===== src/rtl/bnn_pkg.sv =====
// -----------------------------------------------------------------------------
// bnn_pkg
// Shared constants, types and helpers for the binarized-network datapath.
//   WIDTH     : width of a PE psum (two's complement)
//   ACC_WIDTH : width of the signed accumulator and of the BN threshold
//   KBITS     : bits per packed activation word (3x3 kernel)
// sat_add() adds a sign-extended psum to an accumulator value and clamps the
// result to the accumulator range.
// -----------------------------------------------------------------------------
package bnn_pkg;

  localparam int WIDTH     = 14;
  localparam int ACC_WIDTH = 18;
  localparam int KBITS     = 9;
  // Wide enough to count up to KBITS so the "word complete" value is representable.
  localparam int IDX_WIDTH = $clog2(KBITS + 1);

  typedef logic signed [WIDTH-1:0]     psum_t;
  typedef logic signed [ACC_WIDTH-1:0] acc_t;
  typedef logic        [KBITS-1:0]     act_word_t;
  typedef logic        [IDX_WIDTH-1:0] bit_idx_t;

  localparam acc_t ACC_MAX = {1'b0, {(ACC_WIDTH-1){1'b1}}};
  localparam acc_t ACC_MIN = {1'b1, {(ACC_WIDTH-1){1'b0}}};

  // One guard bit is enough: the psum is narrower than the accumulator, so
  // overflow shows up as a disagreement between the two top bits.
  function automatic acc_t sat_add(input acc_t a, input psum_t b);
    logic signed [ACC_WIDTH:0] sum;
    sum = (ACC_WIDTH+1)'(a) + (ACC_WIDTH+1)'(b);
    if (sum[ACC_WIDTH] != sum[ACC_WIDTH-1])
      return sum[ACC_WIDTH] ? ACC_MIN : ACC_MAX;
    return sum[ACC_WIDTH-1:0];
  endfunction

endpackage


===== src/rtl/psum_binarizer_if.sv =====
// -----------------------------------------------------------------------------
// psum_binarizer_if
// Bundles the psum input stream, flush pulse and packed-activation output of
// psum_binarizer.
//   master : producer/consumer side (drives *_in, observes *_out)
//   slave  : the binarizer itself
// When PSUM_BINARIZER_POLARITY_EN is defined the bundle also carries
// polarity_in, sampled together with the last_in beat.
// -----------------------------------------------------------------------------
interface psum_binarizer_if;
  import bnn_pkg::*;

  logic      psum_valid_in;
  logic      psum_ready_out;
  psum_t     psum_in;
  logic      first_in;
  logic      last_in;
  acc_t      threshold_in;
  logic      flush_in;
  logic      act_valid_out;
  logic      act_ready_in;
  act_word_t activation_out;
`ifdef PSUM_BINARIZER_POLARITY_EN
  logic      polarity_in;

  modport master (
    output psum_valid_in, psum_in, first_in, last_in, threshold_in, flush_in,
           act_ready_in, polarity_in,
    input  psum_ready_out, act_valid_out, activation_out
  );
  modport slave (
    input  psum_valid_in, psum_in, first_in, last_in, threshold_in, flush_in,
           act_ready_in, polarity_in,
    output psum_ready_out, act_valid_out, activation_out
  );
`else
  modport master (
    output psum_valid_in, psum_in, first_in, last_in, threshold_in, flush_in,
           act_ready_in,
    input  psum_ready_out, act_valid_out, activation_out
  );
  modport slave (
    input  psum_valid_in, psum_in, first_in, last_in, threshold_in, flush_in,
           act_ready_in,
    output psum_ready_out, act_valid_out, activation_out
  );
`endif

endinterface


===== src/rtl/psum_binarizer_sat_accumulator.sv =====
// -----------------------------------------------------------------------------
// sat_accumulator
// Saturating signed accumulator for one PE column's psum stream.
//   clk_in, rst_in : clock, asynchronous active-low reset
//   en             : beat accepted this cycle; load acc_next into acc
//   first          : beat starts a new sum (accumulate onto zero)
//   psum           : incoming signed psum
//   acc_next       : combinational sum for the current beat, already clamped
// -----------------------------------------------------------------------------
module sat_accumulator
  import bnn_pkg::*;
(
  input  logic  clk_in,
  input  logic  rst_in,
  input  logic  en,
  input  logic  first,
  input  psum_t psum,
  output acc_t  acc_next
);

  acc_t acc;
  acc_t acc_base;

  always_comb begin
    acc_base = first ? '0 : acc;
    acc_next = sat_add(acc_base, psum);
  end

  // NOTE: registers use <= so every flop samples the pre-edge values; a
  // blocking = here would let later statements see the updated value.
  always_ff @(posedge clk_in or negedge rst_in) begin
    if (!rst_in)
      acc <= '0;
    else if (en)
      acc <= acc_next;
  end

endmodule


===== src/rtl/psum_binarizer.sv =====
// -----------------------------------------------------------------------------
// psum_binarizer
// Accumulates a PE column's psum stream across input-channel tiles, applies a
// folded batch-norm threshold, and packs the resulting sign bits into 3x3
// activation words (bit0 = first produced).
//   clk_in, rst_in : clock, asynchronous active-low reset
//   bus (slave)    : psum stream in, flush pulse, packed activation out
// Optional: PSUM_BINARIZER_POLARITY_EN adds bus.polarity_in, which flips the
// compare to <= for channels with negative batch-norm gamma.
// -----------------------------------------------------------------------------
module psum_binarizer
  import bnn_pkg::*;
(
  input  logic             clk_in,
  input  logic             rst_in,
  psum_binarizer_if.slave  bus
);

  logic      slot_free;
  logic      accept;
  logic      drain;
  logic      act_bit;
  logic      word_full;
  logic      flush_req;
  logic      flush_exec;
  logic      emit;
  acc_t      acc_next;
  act_word_t pack, pack_upd;
  bit_idx_t  bit_idx, idx_upd;
  logic      flush_pending;
  logic      act_valid_q;
  act_word_t act_word_q;

  // The output slot is free when empty or being drained this cycle; beats are
  // only taken then, so a completed word always has somewhere to go.
  assign slot_free          = !act_valid_q || bus.act_ready_in;
  assign bus.psum_ready_out = slot_free;
  assign bus.act_valid_out  = act_valid_q;
  assign bus.activation_out = act_word_q;

  assign accept = bus.psum_valid_in && slot_free;
  assign drain  = act_valid_q && bus.act_ready_in;

  sat_accumulator u_acc (
    .clk_in   (clk_in),
    .rst_in   (rst_in),
    .en       (accept),
    .first    (bus.first_in),
    .psum     (bus.psum_in),
    .acc_next (acc_next)
  );

`ifdef PSUM_BINARIZER_POLARITY_EN
  assign act_bit = bus.polarity_in ? (acc_next <= bus.threshold_in)
                                   : (acc_next >= bus.threshold_in);
`else
  assign act_bit = (acc_next >= bus.threshold_in);
`endif

  // NOTE: every signal assigned here gets a default first, so no path leaves
  // one unassigned and no latch is inferred.
  always_comb begin
    pack_upd  = pack;
    idx_upd   = bit_idx;
    word_full = 1'b0;
    if (accept && bus.last_in) begin
      pack_upd[bit_idx] = act_bit;
      idx_upd           = bit_idx + 1'b1;
      word_full         = (bit_idx == bit_idx_t'(KBITS - 1));
    end
    // The pulse itself can execute in its own cycle; pending only covers the
    // case where the slot is occupied.
    flush_req  = bus.flush_in || flush_pending;
    flush_exec = flush_req && slot_free;
    // Flush sees the packer after this cycle's bit, so a bit that completes
    // the word yields a single emission, not a full word plus an empty one.
    emit       = word_full || (flush_exec && (idx_upd != '0));
  end

  always_ff @(posedge clk_in or negedge rst_in) begin
    if (!rst_in) begin
      pack          <= '0;
      bit_idx       <= '0;
      flush_pending <= 1'b0;
      act_valid_q   <= 1'b0;
      act_word_q    <= '0;
    end else begin
      flush_pending <= flush_req && !slot_free;
      if (emit) begin
        pack        <= '0;
        bit_idx     <= '0;
        act_valid_q <= 1'b1;
        act_word_q  <= pack_upd;
      end else begin
        pack    <= pack_upd;
        bit_idx <= idx_upd;
        if (drain)
          act_valid_q <= 1'b0;
      end
    end
  end

endmodule

===== src/flat_wrapper.sv =====
// flat-port wrapper written by rule: the top's interface ports become plain ports
module psum_binarizer_flat import bnn_pkg::*;
  (clk_in, rst_in, bus_psum_valid_in, bus_psum_in, bus_first_in, bus_last_in, bus_threshold_in, bus_flush_in, bus_act_ready_in, bus_psum_ready_out, bus_act_valid_out, bus_activation_out);
  psum_binarizer_if bus_i ();
  input  logic clk_in;
  input  logic rst_in;
  input wire logic [$bits(bus_i.psum_valid_in)-1:0] bus_psum_valid_in;
  input wire logic [$bits(bus_i.psum_in)-1:0] bus_psum_in;
  input wire logic [$bits(bus_i.first_in)-1:0] bus_first_in;
  input wire logic [$bits(bus_i.last_in)-1:0] bus_last_in;
  input wire logic [$bits(bus_i.threshold_in)-1:0] bus_threshold_in;
  input wire logic [$bits(bus_i.flush_in)-1:0] bus_flush_in;
  input wire logic [$bits(bus_i.act_ready_in)-1:0] bus_act_ready_in;
  output wire logic [$bits(bus_i.psum_ready_out)-1:0] bus_psum_ready_out;
  output wire logic [$bits(bus_i.act_valid_out)-1:0] bus_act_valid_out;
  output wire logic [$bits(bus_i.activation_out)-1:0] bus_activation_out;
  assign bus_i.psum_valid_in = bus_psum_valid_in;
  assign bus_i.psum_in = bus_psum_in;
  assign bus_i.first_in = bus_first_in;
  assign bus_i.last_in = bus_last_in;
  assign bus_i.threshold_in = bus_threshold_in;
  assign bus_i.flush_in = bus_flush_in;
  assign bus_i.act_ready_in = bus_act_ready_in;
  assign bus_psum_ready_out = bus_i.psum_ready_out;
  assign bus_act_valid_out = bus_i.act_valid_out;
  assign bus_activation_out = bus_i.activation_out;
  psum_binarizer u_core (.clk_in(clk_in), .rst_in(rst_in), .bus(bus_i));
endmodule

===== config.mk =====
export PLATFORM = ihp-sg13g2
export DESIGN_NAME = psum_binarizer_flat
export DESIGN_NICKNAME = d
export VERILOG_FILES = /design/src/rtl/bnn_pkg.sv /design/src/rtl/psum_binarizer_if.sv /design/src/rtl/psum_binarizer_sat_accumulator.sv /design/src/rtl/psum_binarizer.sv /design/src/flat_wrapper.sv
export SDC_FILE = /design/constraint.sdc
export NUM_CORES = 1
export LEC_CHECK = 0
export BUFFER_PORTS_ARGS = -buffer_cell sg13g2_buf_2
export CAP_MARGIN = 20
export CORE_ASPECT_RATIO = 1.5
export CORE_UTILIZATION = 35
export DETAILED_ROUTE_END_ITERATION = 16
export PLACE_DENSITY_LB_ADDON = 0.12
export SLEW_MARGIN = 20
export SYNTH_ARGS = -nofsm -noshare
export SYNTH_HDL_FRONTEND = slang
export SYNTH_SLANG_ARGS = --single-unit

===== constraint.sdc =====
create_clock -name clk_in -period 3.1 [get_ports clk_in]
set_input_delay 0.62 -clock clk_in [delete_from_list [all_inputs] [get_ports clk_in]]
set_output_delay 0.62 -clock clk_in [all_outputs]
set_load 0.005 [all_outputs]

==> results.md, run 1 <==
- The hold violation count in the final report is 0.
- The worst path required time is 3.14 ns.
- The mean instance size in the synthesized netlist is 12.9 µm².
- The clock net in this run drives a total of 42 sinks.
- The Metal3 layer usage reported by global route is about a tenth.
- For this run, the number of Yosys warnings is 1.
- The maximum clock frequency is 342 MHz.
- The synthesized design spends more area on one cell type than any other, namely dfrbpq_1.
- The largest net degree at the start of global routing is 9.
- 50 I/O pins were placed.
- The remaining routing DRC violations is 0.
- The number of buffers created by CTS is 9.
- Leaving out fill and tap cells, the most frequent cell in the layout is o21ai_1.
- The worst setup path is captured at a flip-flop.
- After detailed routing, the number of vias per cell comes to between 6 and 7.
- Setup slack on the critical path of the routed design comes to 0.179 ns.
- No sink is reached through more buffers than the 2 on the longest clock path.
- The final route contains roughly 4,600 vias.
- The synthesized flop and latch total is 42.
- The Metal4 usage in global routing is 0%.
- The leakage dissipation is 887 nW.
- The pre-CTS setup slack is -0.0276 ns.
- For this design the total switching power over the nets is 1.01 mW.
- On the final layout, the worst hold slack is 0.273 ns.
- The deepest level of the CTS H-tree is 3.
- After synthesis the cells add up to slightly below 0.008 mm².
- Sequential cells account for 39.6% of the total power.
- Of the total power, the clock network draws 13.8%.
- The antenna cell count is 0.
- The fraction of layout instances using a drive strength above 1 is 13.4%.
- The clock reaches the later pin of the worst-skew pair after 0.17 ns.
- For this configuration, the core starts out at a cell density of approximately 36%.
- The routed design has about 19,000 µm of wire.
- The final critical path takes up 94.2% of the cycle.
- The run finished with clean final reports.
- The core region area is 0.0222 mm².
- The via count of the first global-routing pass is 4,283.
- The internal portion of the total power is 1.71 mW.
- The number of nets in the synthesized netlist is about 660.
- The number of endpoints failing setup at the final stage is 0.
- The wire length of the first global-routing pass is 28,800 µm.
- The clock tree from TritonCTS is built.
- The initial antenna violation count is 0.
- The global-route Metal2 utilization is 20.7%.
- The min-delay analysis places its worst path in the category flip-flop to flip-flop.
- After clock tree synthesis, the clock-pin slew on the worst setup and hold paths is 0.03 ns.
- The final standard cell utilization of the core is approximately 38%.
- The layout overhead on the synthesized area is 5.44%.
- After layout, the minimum clock period comes to 2.92 ns.
- The worst-case vdd ir drop is 11.0 mV.
- For the pin with the worst max-slew slack, the measured transition is 0.518 ns.
- The max-fanout violation count is 0.
- In the final timing run, aggregate negative setup slack is 0 ns.
- The setup path with the least slack is of type input port to flip-flop.
- Of the total power, the share spent switching nets is 37.2%.
- The placed standard-cell area is 0.00806 mm².
- The maximum clock skew at final layout is 0.00611 ns.
- The design received a total of 0 well taps at floorplan.
- The detail route stage leaves a number of antenna-violating nets equal to 0.
- The die area is 0.0346 mm².
- The floorplan row count is 48.
- The maximum fanout encountered on the critical timing path is 8.
- The mean routed wirelength per cell is 26.7 µm.
- The detailed-router iteration count before antenna repair is 4.
- After synthesis, the largest area contributor takes up between 20 and 30% of total cell area.
- The minimum setup slack among reg-to-reg paths is 0.47 ns.
- Synthesis produced about 620 cells.
- The top cell types in the final layout, fill and taps aside, are 90 x o21ai_1, 64 x buf_1, 62 x nand2_1.
- From bottom edge to top edge, the die measures 219 µm.
- The detailed placer's ending HPWL is 15,500 µm.
- For this run, the register share of the synthesized area comes to roughly a quarter.
- The number of design-rule violations left by the first detailed-router iteration is 269.
- The cell sitting at the root of the clock tree is a buf_8.
- The tightest slew margin relative to the limit is between 70% and 80%.
- The number of slew-limit violations in the final report was 0.
- In this run the most used layer during global routing was Metal2.
- Measured along the x axis, the die boundary spans ~160 µm.
- The final instance area is 0.00836 mm².
- The power density relative to cell area is 325 mW/mm².
- Data on the critical path arrives at its endpoint at 2.96 ns.
- In the global route stage, overall resource usage came out at under 10%.
- Combinational logic burns 46.7% of the power.
- The number of hold buffers added after cts is 0.
- The count of buffers added on input and output ports is 49.
- Max-cap violations in this run came to 0.
- Global routing finished with a remaining overflow of 0.
- The kind of start point of the critical path is an input port.
- Routability-driven placement finished with a final weighted congestion of 0.472.
- In the post-synthesis netlist, the biggest area contributors are dfrbpq_1 26%, o21ai_1 10%, nand2_1 5.7%.
- Counting distinct cell types in the post-synthesis netlist gives 41.
- Setup repair after global routing left no endpoint under its margin.
- After the last flow step, the layout net total stands at 735.
## Yosys cell counts
cell and n:
o21ai_1 90, nand2_1 62, nor2_1 51, dfrbpq_1 42, inv_1 40, a21oi_1 33, nor3_1 31, buf_1 23
and2_1 22, xnor2_1 19, nand3_1 18, a221oi_1 17, nand2b_1 16, a22oi_1 15, nor4_1 12, a21oi_2 11
a21o_1 10, nand4_1 10, buf_2 9, nand3b_1 9, buf_16 8, buf_8 7, xor2_1 7, and3_1 6
buf_4 6, mux2_1 6, nor2b_1 6, or3_1 6, or2_1 4, and4_1 3, nor4_2 3, or4_1 3
inv_2 2, nor2_2 2, a21o_2 1, and3_2 1, and4_2 1, dlygate4sd2_1 1, nand2_2 1, nor3_2 1
or3_2 1
## per-stage QoR
| step | std cells | power (mW) |
|---|---|---|
| floorplan | 616 | 2.11 |
| global placement | 679 | 2.32 |
| detailed placement | 679 | 2.33 |
| CTS | 694 | 2.71 |
| global route | 700 | 2.92 |
| finish | 700 | 2.72 |
## kinds of logic after synthesis
kind of cell / Yosys count / synth area share, %
AOI/OAI and AO/OA: 177 / 23.0
xor gates and xnor gates: 26 / 4.76
buffers and inverters: 96 / 14.0
DFF: 42 / 25.9
muxes: 6 / 1.37
and+or+nand+nor: 269 / 30.9
## worst paths after layout
check | startpoint | endpoint | depth (start not counted)
min in group asynchronous | rst_in | u_core.bus.activation_out[5] | 1
max in group asynchronous | rst_in | u_core.u_acc.acc[3] | 4
worst min-delay path | u_core.pack[8] | u_core.pack[8] | 1
worst max register to register | u_core.u_acc.acc[9] | u_core.bus.activation_out[2] | 19
worst max-delay path | bus_psum_in[2] | u_core.pack[3] | 18
worst min register to register | u_core.pack[8] | u_core.pack[8] | 1
## final cells by class
class | instances | area, µm²
Sequential cell | 42 | 2060
Clock buffer | 9 | 212
Clock inverter | 6 | 32.7
Multi-Input combinational cell | 478 | 4770
Fill cell | 1509 | 13800
Timing Repair Buffer | 123 | 1060
Inverter | 42 | 232
## state kept, by name (all words and copies together), names as in the netlist
name,cells
u_core.flush_pending,1
u_core.u_acc.acc,18
u_core.pack,9
u_core.bit_idx,4
u_core.bus.act_valid_out,1
u_core.bus.activation_out,9
## per-layer routing
layer	routed length (µm)	share of wire, %
Metal2	11100	59
Metal4	837	4.5
Metal5	0	0
Metal3	6770	36
## worst max-delay path: stages
cell      delay (ns)
buf_2           0.10
a221oi_1        0.11
a21o_2          0.17
o21ai_1         0.15
buf_2           0.12
and4_2          0.21
o21ai_1         0.13
buf_1           0.14
and3_1          0.09
nor4_1          0.23
nor4_2          0.11
nor3_1          0.12
o21ai_1         0.07
and4_1          0.11
a221oi_1        0.20
buf_8           0.15
buf_8           0.08
a21oi_2         0.05
## power groups by stage
| stage | Sequential, mW | Combinational, mW | Clock (mW) |
|---|---|---|---|
| 2_1_floorplan | 1.02 | 1.10 | 0 |
| 3_3_place_gp | 1.08 | 1.23 | 0 |
| 3_5_place_dp | 1.08 | 1.24 | 0 |
| 4_1_cts | 1.08 | 1.25 | 0.388 |
| 5_1_grt | 1.10 | 1.41 | 0.410 |
| 6_report | 1.08 | 1.27 | 0.375 |
## timing repair
item	4_1_cts	5_1_grt
setup buffers	0	6
resized for setup	0	4
setup endpoints to repair	0	11
hold endpoints to repair	0	0
No activity file was read; power rests on OpenSTA's default activity.
==> run 2: changes to the inputs <==
- PLACE_DENSITY: unset -> 0.49
- PLACE_DENSITY_LB_ADDON: 0.12 -> unset
- TNS_END_PERCENT: unset -> 50
==> results.md, run 2 (synthesized netlist as in run 1, its figures left out) <==
- The fraction of layout instances using a drive strength above 1 was 13.5% (was 13.4%).
- The leakage dissipation was 892 nW (was 887 nW).
- The register name with the most flops is u_core.u_acc.acc (unchanged).
- The via count of the first global-routing pass is 4,363 (was 4,283).
- The die boundary height is 219 µm (unchanged).
- Cell-by-cell listing of the critical path: buf_2, a221oi_1, a21o_2, o21ai_1, and3_2, buf_1, a221oi_1, buf_2, nor3_1, or4_1, a221oi_1, a21oi_2, xnor2_1, nor4_2, a221oi_1, buf_4, buf_1, o21ai_1 (was buf_2, a221oi_1, a21o_2, o21ai_1, buf_2, and4_2, o21ai_1, buf_1, and3_1, nor4_1, nor4_2, nor3_1, o21ai_1, and4_1, a221oi_1, buf_8, buf_8, a21oi_2).
- The class of the most critical hold timing path is flip-flop to flip-flop (unchanged).
- The footprint of the flip-flops and latches is 0.00206 mm² (unchanged).
- The via density per instance was 6.64 (was 6.54).
- The slew of the pin with the lowest slew margin is 0.467 ns (was 0.518 ns).
- The overall track demand over capacity in global routing came to 7.20% (was 7.23%).
- The number of slew-limit violations in the final report came to 0 (unchanged).
- The minimum setup slack among reg-to-reg paths is 0.42 ns (was 0.47 ns).
- The number of max-cap violations is 0 (unchanged).
- The most common library cell in the layout ignoring fill and taps was o21ai_1 (unchanged).
- The total I/O pin count is 50 (unchanged).
- The remaining routing DRC violations came to 0 (unchanged).
- The number of port buffers is 49 (unchanged).
- The largest net degree at the start of global routing is 9 (unchanged).
- The total grt overflow is 0 (unchanged).
- Leading cell types in the layout, fill and taps excluded: 90 x o21ai_1, 65 x buf_1, 61 x nand2_1 (was 90 x o21ai_1, 64 x buf_1, 62 x nand2_1).
- The routed length on Metal4 is 813 µm (was 837 µm).
- The max-fanout violation count came to 0 (unchanged).
- The final sum of negative setup slack came to 0 ns (unchanged).
- The deepest level of the CTS H-tree is 3 (unchanged).
- The detailed-router iteration count before antenna repair came to 5 (was 4).
- The uppermost layer routed is Metal4 (unchanged).
- The cell with the largest stage delay on the worst path is or4_1 (was nor4_1).
- The pre-CTS setup slack is -0.112 ns (was -0.0276 ns).
- The number of vias in the routed layout came to 4,659 (was 4,579).
- The initial core utilization is 35.7% (unchanged).
- The signal arrival time at the worst endpoint came to 3.00 ns (was 2.96 ns).
- The layout overhead on the synthesized area is 5.63% (was 5.44%).
- The power density relative to cell area came to 325 mW/mm² (about the same).
- The longest individual stage delay on the worst path is 0.21 ns (was 0.23 ns).
- The worst-case vdd ir drop is 3.36 mV (was 11.0 mV).
- The number of buffers created by CTS is 9 (unchanged).
- The post-route total power is 2.72 mW (about the same).
- The worst path required time is 3.15 ns (was 3.14 ns).
- The net count reported at finish is 737 (was 735).
- The maximum buffer depth of the clock tree is 2 (unchanged).
- The number of clock sinks is 42 (unchanged).
- The maximum fanout encountered on the critical timing path is 6 (was 8).
- The flip-flop count of the largest register after layout is 18 (unchanged).
- The clock network latency to the later pin of the worst-skew pair is 0.18 ns (was 0.17 ns).
- The initial antenna violation count is 0 (unchanged).
- The hold violation count in the final report was 0 (unchanged).
- The clock-pin transition on the worst setup and hold timing paths came to 0.03 ns (about the same).
- The endpoint kind of the worst setup timing path is a flip-flop (unchanged).
- The area of the multi-input gates is 0.00477 mm² (about the same).
- The total number of tap cells is 0 (unchanged).
- The tightest slew margin relative to the limit is 81.4% (was 79.3%).
- The wire length of the first global-routing pass is 28,800 µm (about the same).
- The antenna cell count came to 0 (unchanged).
- The final-layout fill cell count is 1,495 (was 1,509).
- The die area is 0.0346 mm² (unchanged).
- The kind of start point of the critical path is an input port (unchanged).
- The worst path setup slack after routing came to 0.150 ns (was 0.179 ns).
- The Metal2 layer wirelength in the final routing is 10,600 µm (was 11,100 µm).
- The number of endpoints failing setup at the final stage was 0 (unchanged).
- The maximum clock frequency came to 339 MHz (was 342 MHz).
- The mean routed wirelength per cell is 26.3 µm (was 26.7 µm).
- The final antenna-violating net count was 0 (unchanged).
- The floorplan row count came to 48 (unchanged).
- The maximum clock skew at final layout came to 0.00987 ns (was 0.00611 ns).
- The final wirelength is 18,400 µm (was 18,700 µm).
- The cell at the root of the clock tree is buf_8 (unchanged).
- Outcome: finished clean (unchanged).
- The clock tree from TritonCTS is built (unchanged).
- The detailed placer's ending HPWL is 15,200 µm (was 15,500 µm).
- The core region area is 0.0222 mm² (unchanged).
- The worst setup path category is input port to flip-flop (unchanged).
- The width of the die is 158 µm (unchanged).
- The cell type with the highest occurrence count on the critical path was a221oi_1 (was o21ai_1).
- The final critical-path required period came to 2.95 ns (was 2.92 ns).
- The routability congestion estimate from global placement is 0.485 (was 0.472).
- The total length of routed Metal3 wires came to 6990 µm (was 6770 µm).
- The portion of the clock cycle consumed by the worst path in the final layout is 95.2% (was 94.2%).
- The number of design-rule violations left by the first detailed-router iteration is 308 (was 269).
## run 2: cell count changes in the layout (fill, tap and decap cells not counted)
| cell | before | now |
|---|---|---|
| nand2_2 | 1 | 2 |
| buf_4 | 0 | 2 |
| and4_1 | 2 | 3 |
| nand2_1 | 62 | 61 |
| buf_1 | 64 | 65 |
| buf_8 | 13 | 12 |
| and4_2 | 2 | 1 |
## run 2: path summary, 6_finish.rpt
check,from,to,cells after the start
min in group asynchronous,rst_in,u_core.u_acc.acc[15],1
hold reg to reg,u_core.pack[8],u_core.pack[8],1
setup / recovery,bus_psum_in[2],u_core.bus.activation_out[5],18
max in group asynchronous,rst_in,u_core.bus.activation_out[6],3
hold / removal,u_core.pack[8],u_core.pack[8],1
setup reg to reg,u_core.u_acc.acc[9],u_core.pack[2],18
## run 2: report_power, final
group          total (mW)  internal [mW]  switching (mW)
combinational        1.26          0.525           0.737
sequential           1.08          0.961           0.120
clock               0.376          0.219           0.156
## run 2: layer usage
metal	GRT usage [%]	vias up
Metal5	0	-
Metal4	0.229	0
Metal3	9.58	153
Metal2	20.0	2148
Metal1	-	2358
## run 2: layout make-up
cell class	count	share of cell area [%]
Clock inverter	6	0.390
Timing Repair Buffer	125	12.8
Inverter	42	2.77
Multi-Input combinational cell	478	57.0
Sequential cell	42	24.6
Clock buffer	9	2.53
## run 2: stage by stage
step	instances	hold slack, ns	cell area [µm²]	util (%)
6_report	702	0.272	8380	37.7
5_1_grt	702	0.299	8380	37.7
4_1_cts	692	0.278	8280	37.3
3_5_place_dp	677	0.270	8030	36.2
3_3_place_gp	677	0.272	8030	36.2
2_1_floorplan	616	0.254	7930	-
## run 2: what timing repair did
action,4_1_cts,5_1_grt
endpoints found under the hold margin,0,0
endpoints found under the setup margin,0,17
setup buffers,0,11
hold buffers,0,0
gates resized for setup,0,6
## run 2: worst max-delay path: cells and delay by family
family,cells,cell delay (ns)
AO/OA/AOI/OAI,8,1.16
AND/OR/NAND/NOR,4,0.56
buffers and inverters,5,0.52
XOR/XNOR,1,0.14
==> run 3: changes to the inputs <==
- CELL_PAD_IN_SITES_DETAIL_PLACEMENT: unset -> 0
- CELL_PAD_IN_SITES_GLOBAL_PLACEMENT: unset -> 1
- PLACE_DENSITY: 0.49 -> 0.62
==> results.md, run 3 (synthesized netlist as in run 1, its figures left out) <==
- Outcome: finished clean (unchanged).
- The die boundary height is 219 µm (unchanged).
- The antenna cell count is 0 (unchanged).
- The final sum of negative setup slack is 0 ns (unchanged).
- The worst path required time was 3.14 ns (was 3.15 ns).
- The part of the power in registers was 39.7% (was 39.8%).
- The remaining routing DRC violations is 0 (unchanged).
- The clock network latency to the later pin of the worst-skew pair is 0.18 ns (about the same).
- The number of slew-limit violations in the final report is 0 (unchanged).
- The core region area is 0.0222 mm² (unchanged).
- The number of vias in the routed layout came to 4,637 (was 4,659).
- The number of endpoints failing setup at the final stage is 0 (unchanged).
- The total buffers and inverters traversed by the critical path came to 7 (was 5).
- The post-route total power is 2.72 mW (about the same).
- The placed standard-cell area is 0.00810 mm² (was 0.00803 mm²).
- The number of design-rule violations left by the first detailed-router iteration was 303 (was 308).
- The net switching power figure came to 1.03 mW (was 1.01 mW).
- The final antenna-violating net count is 0 (unchanged).
- The width of the die is 158 µm (unchanged).
- The initial core utilization is 35.7% (unchanged).
- The class of the most critical hold timing path is flip-flop to flip-flop (unchanged).
- The layout overhead on the synthesized area was 5.81% (was 5.63%).
- The slew of the pin with the lowest slew margin came to 0.439 ns (was 0.467 ns).
- The part of the power in the clock network came to 14.0% (was 13.8%).
- The most common library cell in the layout ignoring fill and taps is o21ai_1 (unchanged).
- The number of hold buffers added after cts is 0 (unchanged).
- The routability congestion estimate from global placement is 0.479 (was 0.485).
- The final-layout fill cell count is 1,527 (was 1,495).
- The mean routed wirelength per cell came to 26.9 µm (was 26.3 µm).
- The max-fanout violation count is 0 (unchanged).
- The floorplan row count is 48 (unchanged).
- The final critical-path required period is 2.90 ns (was 2.95 ns).
- The power density relative to cell area is 324 mW/mm² (was 325 mW/mm²).
- The maximum clock frequency is 345 MHz (was 339 MHz).
- The final standard cell utilization of the core came to 37.8% (was 37.7%).
- Cell-by-cell listing of the critical path: buf_2, buf_1, buf_4, nor2_1, nand3_1, and2_1, nand2b_2, inv_1, nand2b_1, o21ai_1, a221oi_1, buf_2, o21ai_1, and4_1, a221oi_1, buf_2, buf_4, o21ai_1 (was buf_2, a221oi_1, a21o_2, o21ai_1, and3_2, buf_1, a221oi_1, buf_2, nor3_1, or4_1, a221oi_1, a21oi_2, xnor2_1, nor4_2, a221oi_1, buf_4, buf_1, o21ai_1).
- The detailed-router iteration count before antenna repair came to 4 (was 5).
- The portion of the clock cycle consumed by the worst path in the final layout is 93.5% (was 95.2%).
- The register name with the most flops is u_core.u_acc.acc (unchanged).
- The worst setup path category is input port to flip-flop (unchanged).
- The final worst hold slack is 0.286 ns (was 0.272 ns).
- The number of buffers created by CTS was 9 (unchanged).
- The hold violation count in the final report is 0 (unchanged).
- The cell with the largest stage delay on the worst path is nand2b_2 (was or4_1).
- The clock tree from TritonCTS is built (unchanged).
- The number of max-cap violations is 0 (unchanged).
- The final wirelength is 19,000 µm (was 18,400 µm).
- The leakage dissipation is 883 nW (was 892 nW).
- The clock-pin transition on the worst setup and hold timing paths was 0.03 ns (about the same).
- The flip-flop count of the largest register after layout was 18 (unchanged).
- The net count reported at finish was 744 (was 737).
- The initial antenna violation count is 0 (unchanged).
- The maximum fanout encountered on the critical timing path is 8 (was 6).
- The largest net degree at the start of global routing is 9 (unchanged).
- The via count of the first global-routing pass was 4,421 (was 4,363).
- The die area is 0.0346 mm² (unchanged).
- The relative contribution of combinational cells to total power is 46.2% (was 46.4%).
- The maximum buffer depth of the clock tree is 2 (unchanged).
- The cell type group with the largest total delay on the critical path is simple AND/OR/NAND/NOR gates (was compound AO/OA/AOI/OAI gates).
- The fraction of layout instances using a drive strength above 1 was 13.3% (was 13.5%).
- The cell at the root of the clock tree is buf_8 (unchanged).
- The total number of tap cells is 0 (unchanged).
- The total grt overflow is 0 (unchanged).
- The number of clock sinks is 42 (unchanged).
- The kind of start point of the critical path is an input port (unchanged).
- Leading cell types in the layout, fill and taps excluded: 90 x o21ai_1, 72 x buf_1, 62 x nand2_1 (was 90 x o21ai_1, 65 x buf_1, 61 x nand2_1).
- The deepest level of the CTS H-tree is 3 (unchanged).
- The via density per instance is 6.54 (was 6.64).
- The endpoint kind of the worst setup timing path is a flip-flop (unchanged).
- The detailed placer's ending HPWL came to 15,800 µm (was 15,200 µm).
- The number of port buffers is 49 (unchanged).
- The overall track demand over capacity in global routing came to 7.43% (was 7.20%).
- The worst-case vdd ir drop is 5.43 mV (was 3.36 mV).
- The signal arrival time at the worst endpoint came to 2.94 ns (was 3.00 ns).
- The tightest slew margin relative to the limit was 82.5% (was 81.4%).
- The wire length of the first global-routing pass is 29,500 µm (was 28,800 µm).
- The share of total power consumed by net switching is 37.8% (was 37.3%).
- The total I/O pin count is 50 (unchanged).
- The internal power consumption is 1.69 mW (was 1.70 mW).
- The longest individual stage delay on the worst path was 0.21 ns (about the same).
- The final instance area is 0.00839 mm² (was 0.00838 mm²).
- The maximum clock skew at final layout was 0.00665 ns (was 0.00987 ns).
run 3: power by group through the flow:
stage	combinational, mW	clock, mW	sequential (mW)
after floorplan	1.10	0	1.02
after global placement	1.22	0	1.09
after detailed placement	1.23	0	1.09
after CTS	1.23	0.390	1.08
after global routing	1.40	0.414	1.10
final	1.26	0.381	1.08
run 3: layout make-up:
class / count / area (µm²) / share of cell area (%)
multi-input combinational: 478 / 4770 / 56.8
inverter: 42 / 232 / 2.77
sequential: 42 / 2060 / 24.5
timing repair buffer: 132 / 1090 / 13.0
clock buffer: 9 / 212 / 2.53
clock inverter: 6 / 32.7 / 0.389
run 3: per-stage QoR:
stage | setup slack (ns) | std cells
finish | 0.202 | 709
global route | -0.00296 | 709
CTS | 0.0739 | 704
detailed placement | -0.101 | 689
global placement | -0.0466 | 689
floorplan | 0.366 | 616
run 3: metal layers:
metal | track usage (%) | wire length, µm | part of all wire, % | up-vias
Metal2 | 20.9 | 11000 | 58 | 2140
Metal4 | 0.102 | 967 | 5.1 | 0
Metal3 | 9.76 | 7050 | 37 | 129
Metal5 | 0 | 0 | 0 | -
Metal1 | - | - | - | 2368
run 3: repair_timing:
action / in CTS / in global routing
gates resized for setup: 0 / 2
setup endpoints to repair: 0 / 17
setup buffers: 0 / 5
run 3: path summary, 6_finish.rpt:
check	startpoint	to	slack (ns)	depth (start not counted)
setup / recovery	bus_first_in	u_core.bus.activation_out[6]	0.20	18
hold reg to reg	u_core.pack[8]	u_core.pack[8]	0.29	1
max in group asynchronous	rst_in	u_core.pack[5]	1.84	3
setup reg to reg	u_core.u_acc.acc[9]	u_core.pack[1]	0.44	19
min in group asynchronous	rst_in	u_core.pack[3]	0.69	1
hold / removal	u_core.pack[8]	u_core.pack[8]	0.29	1
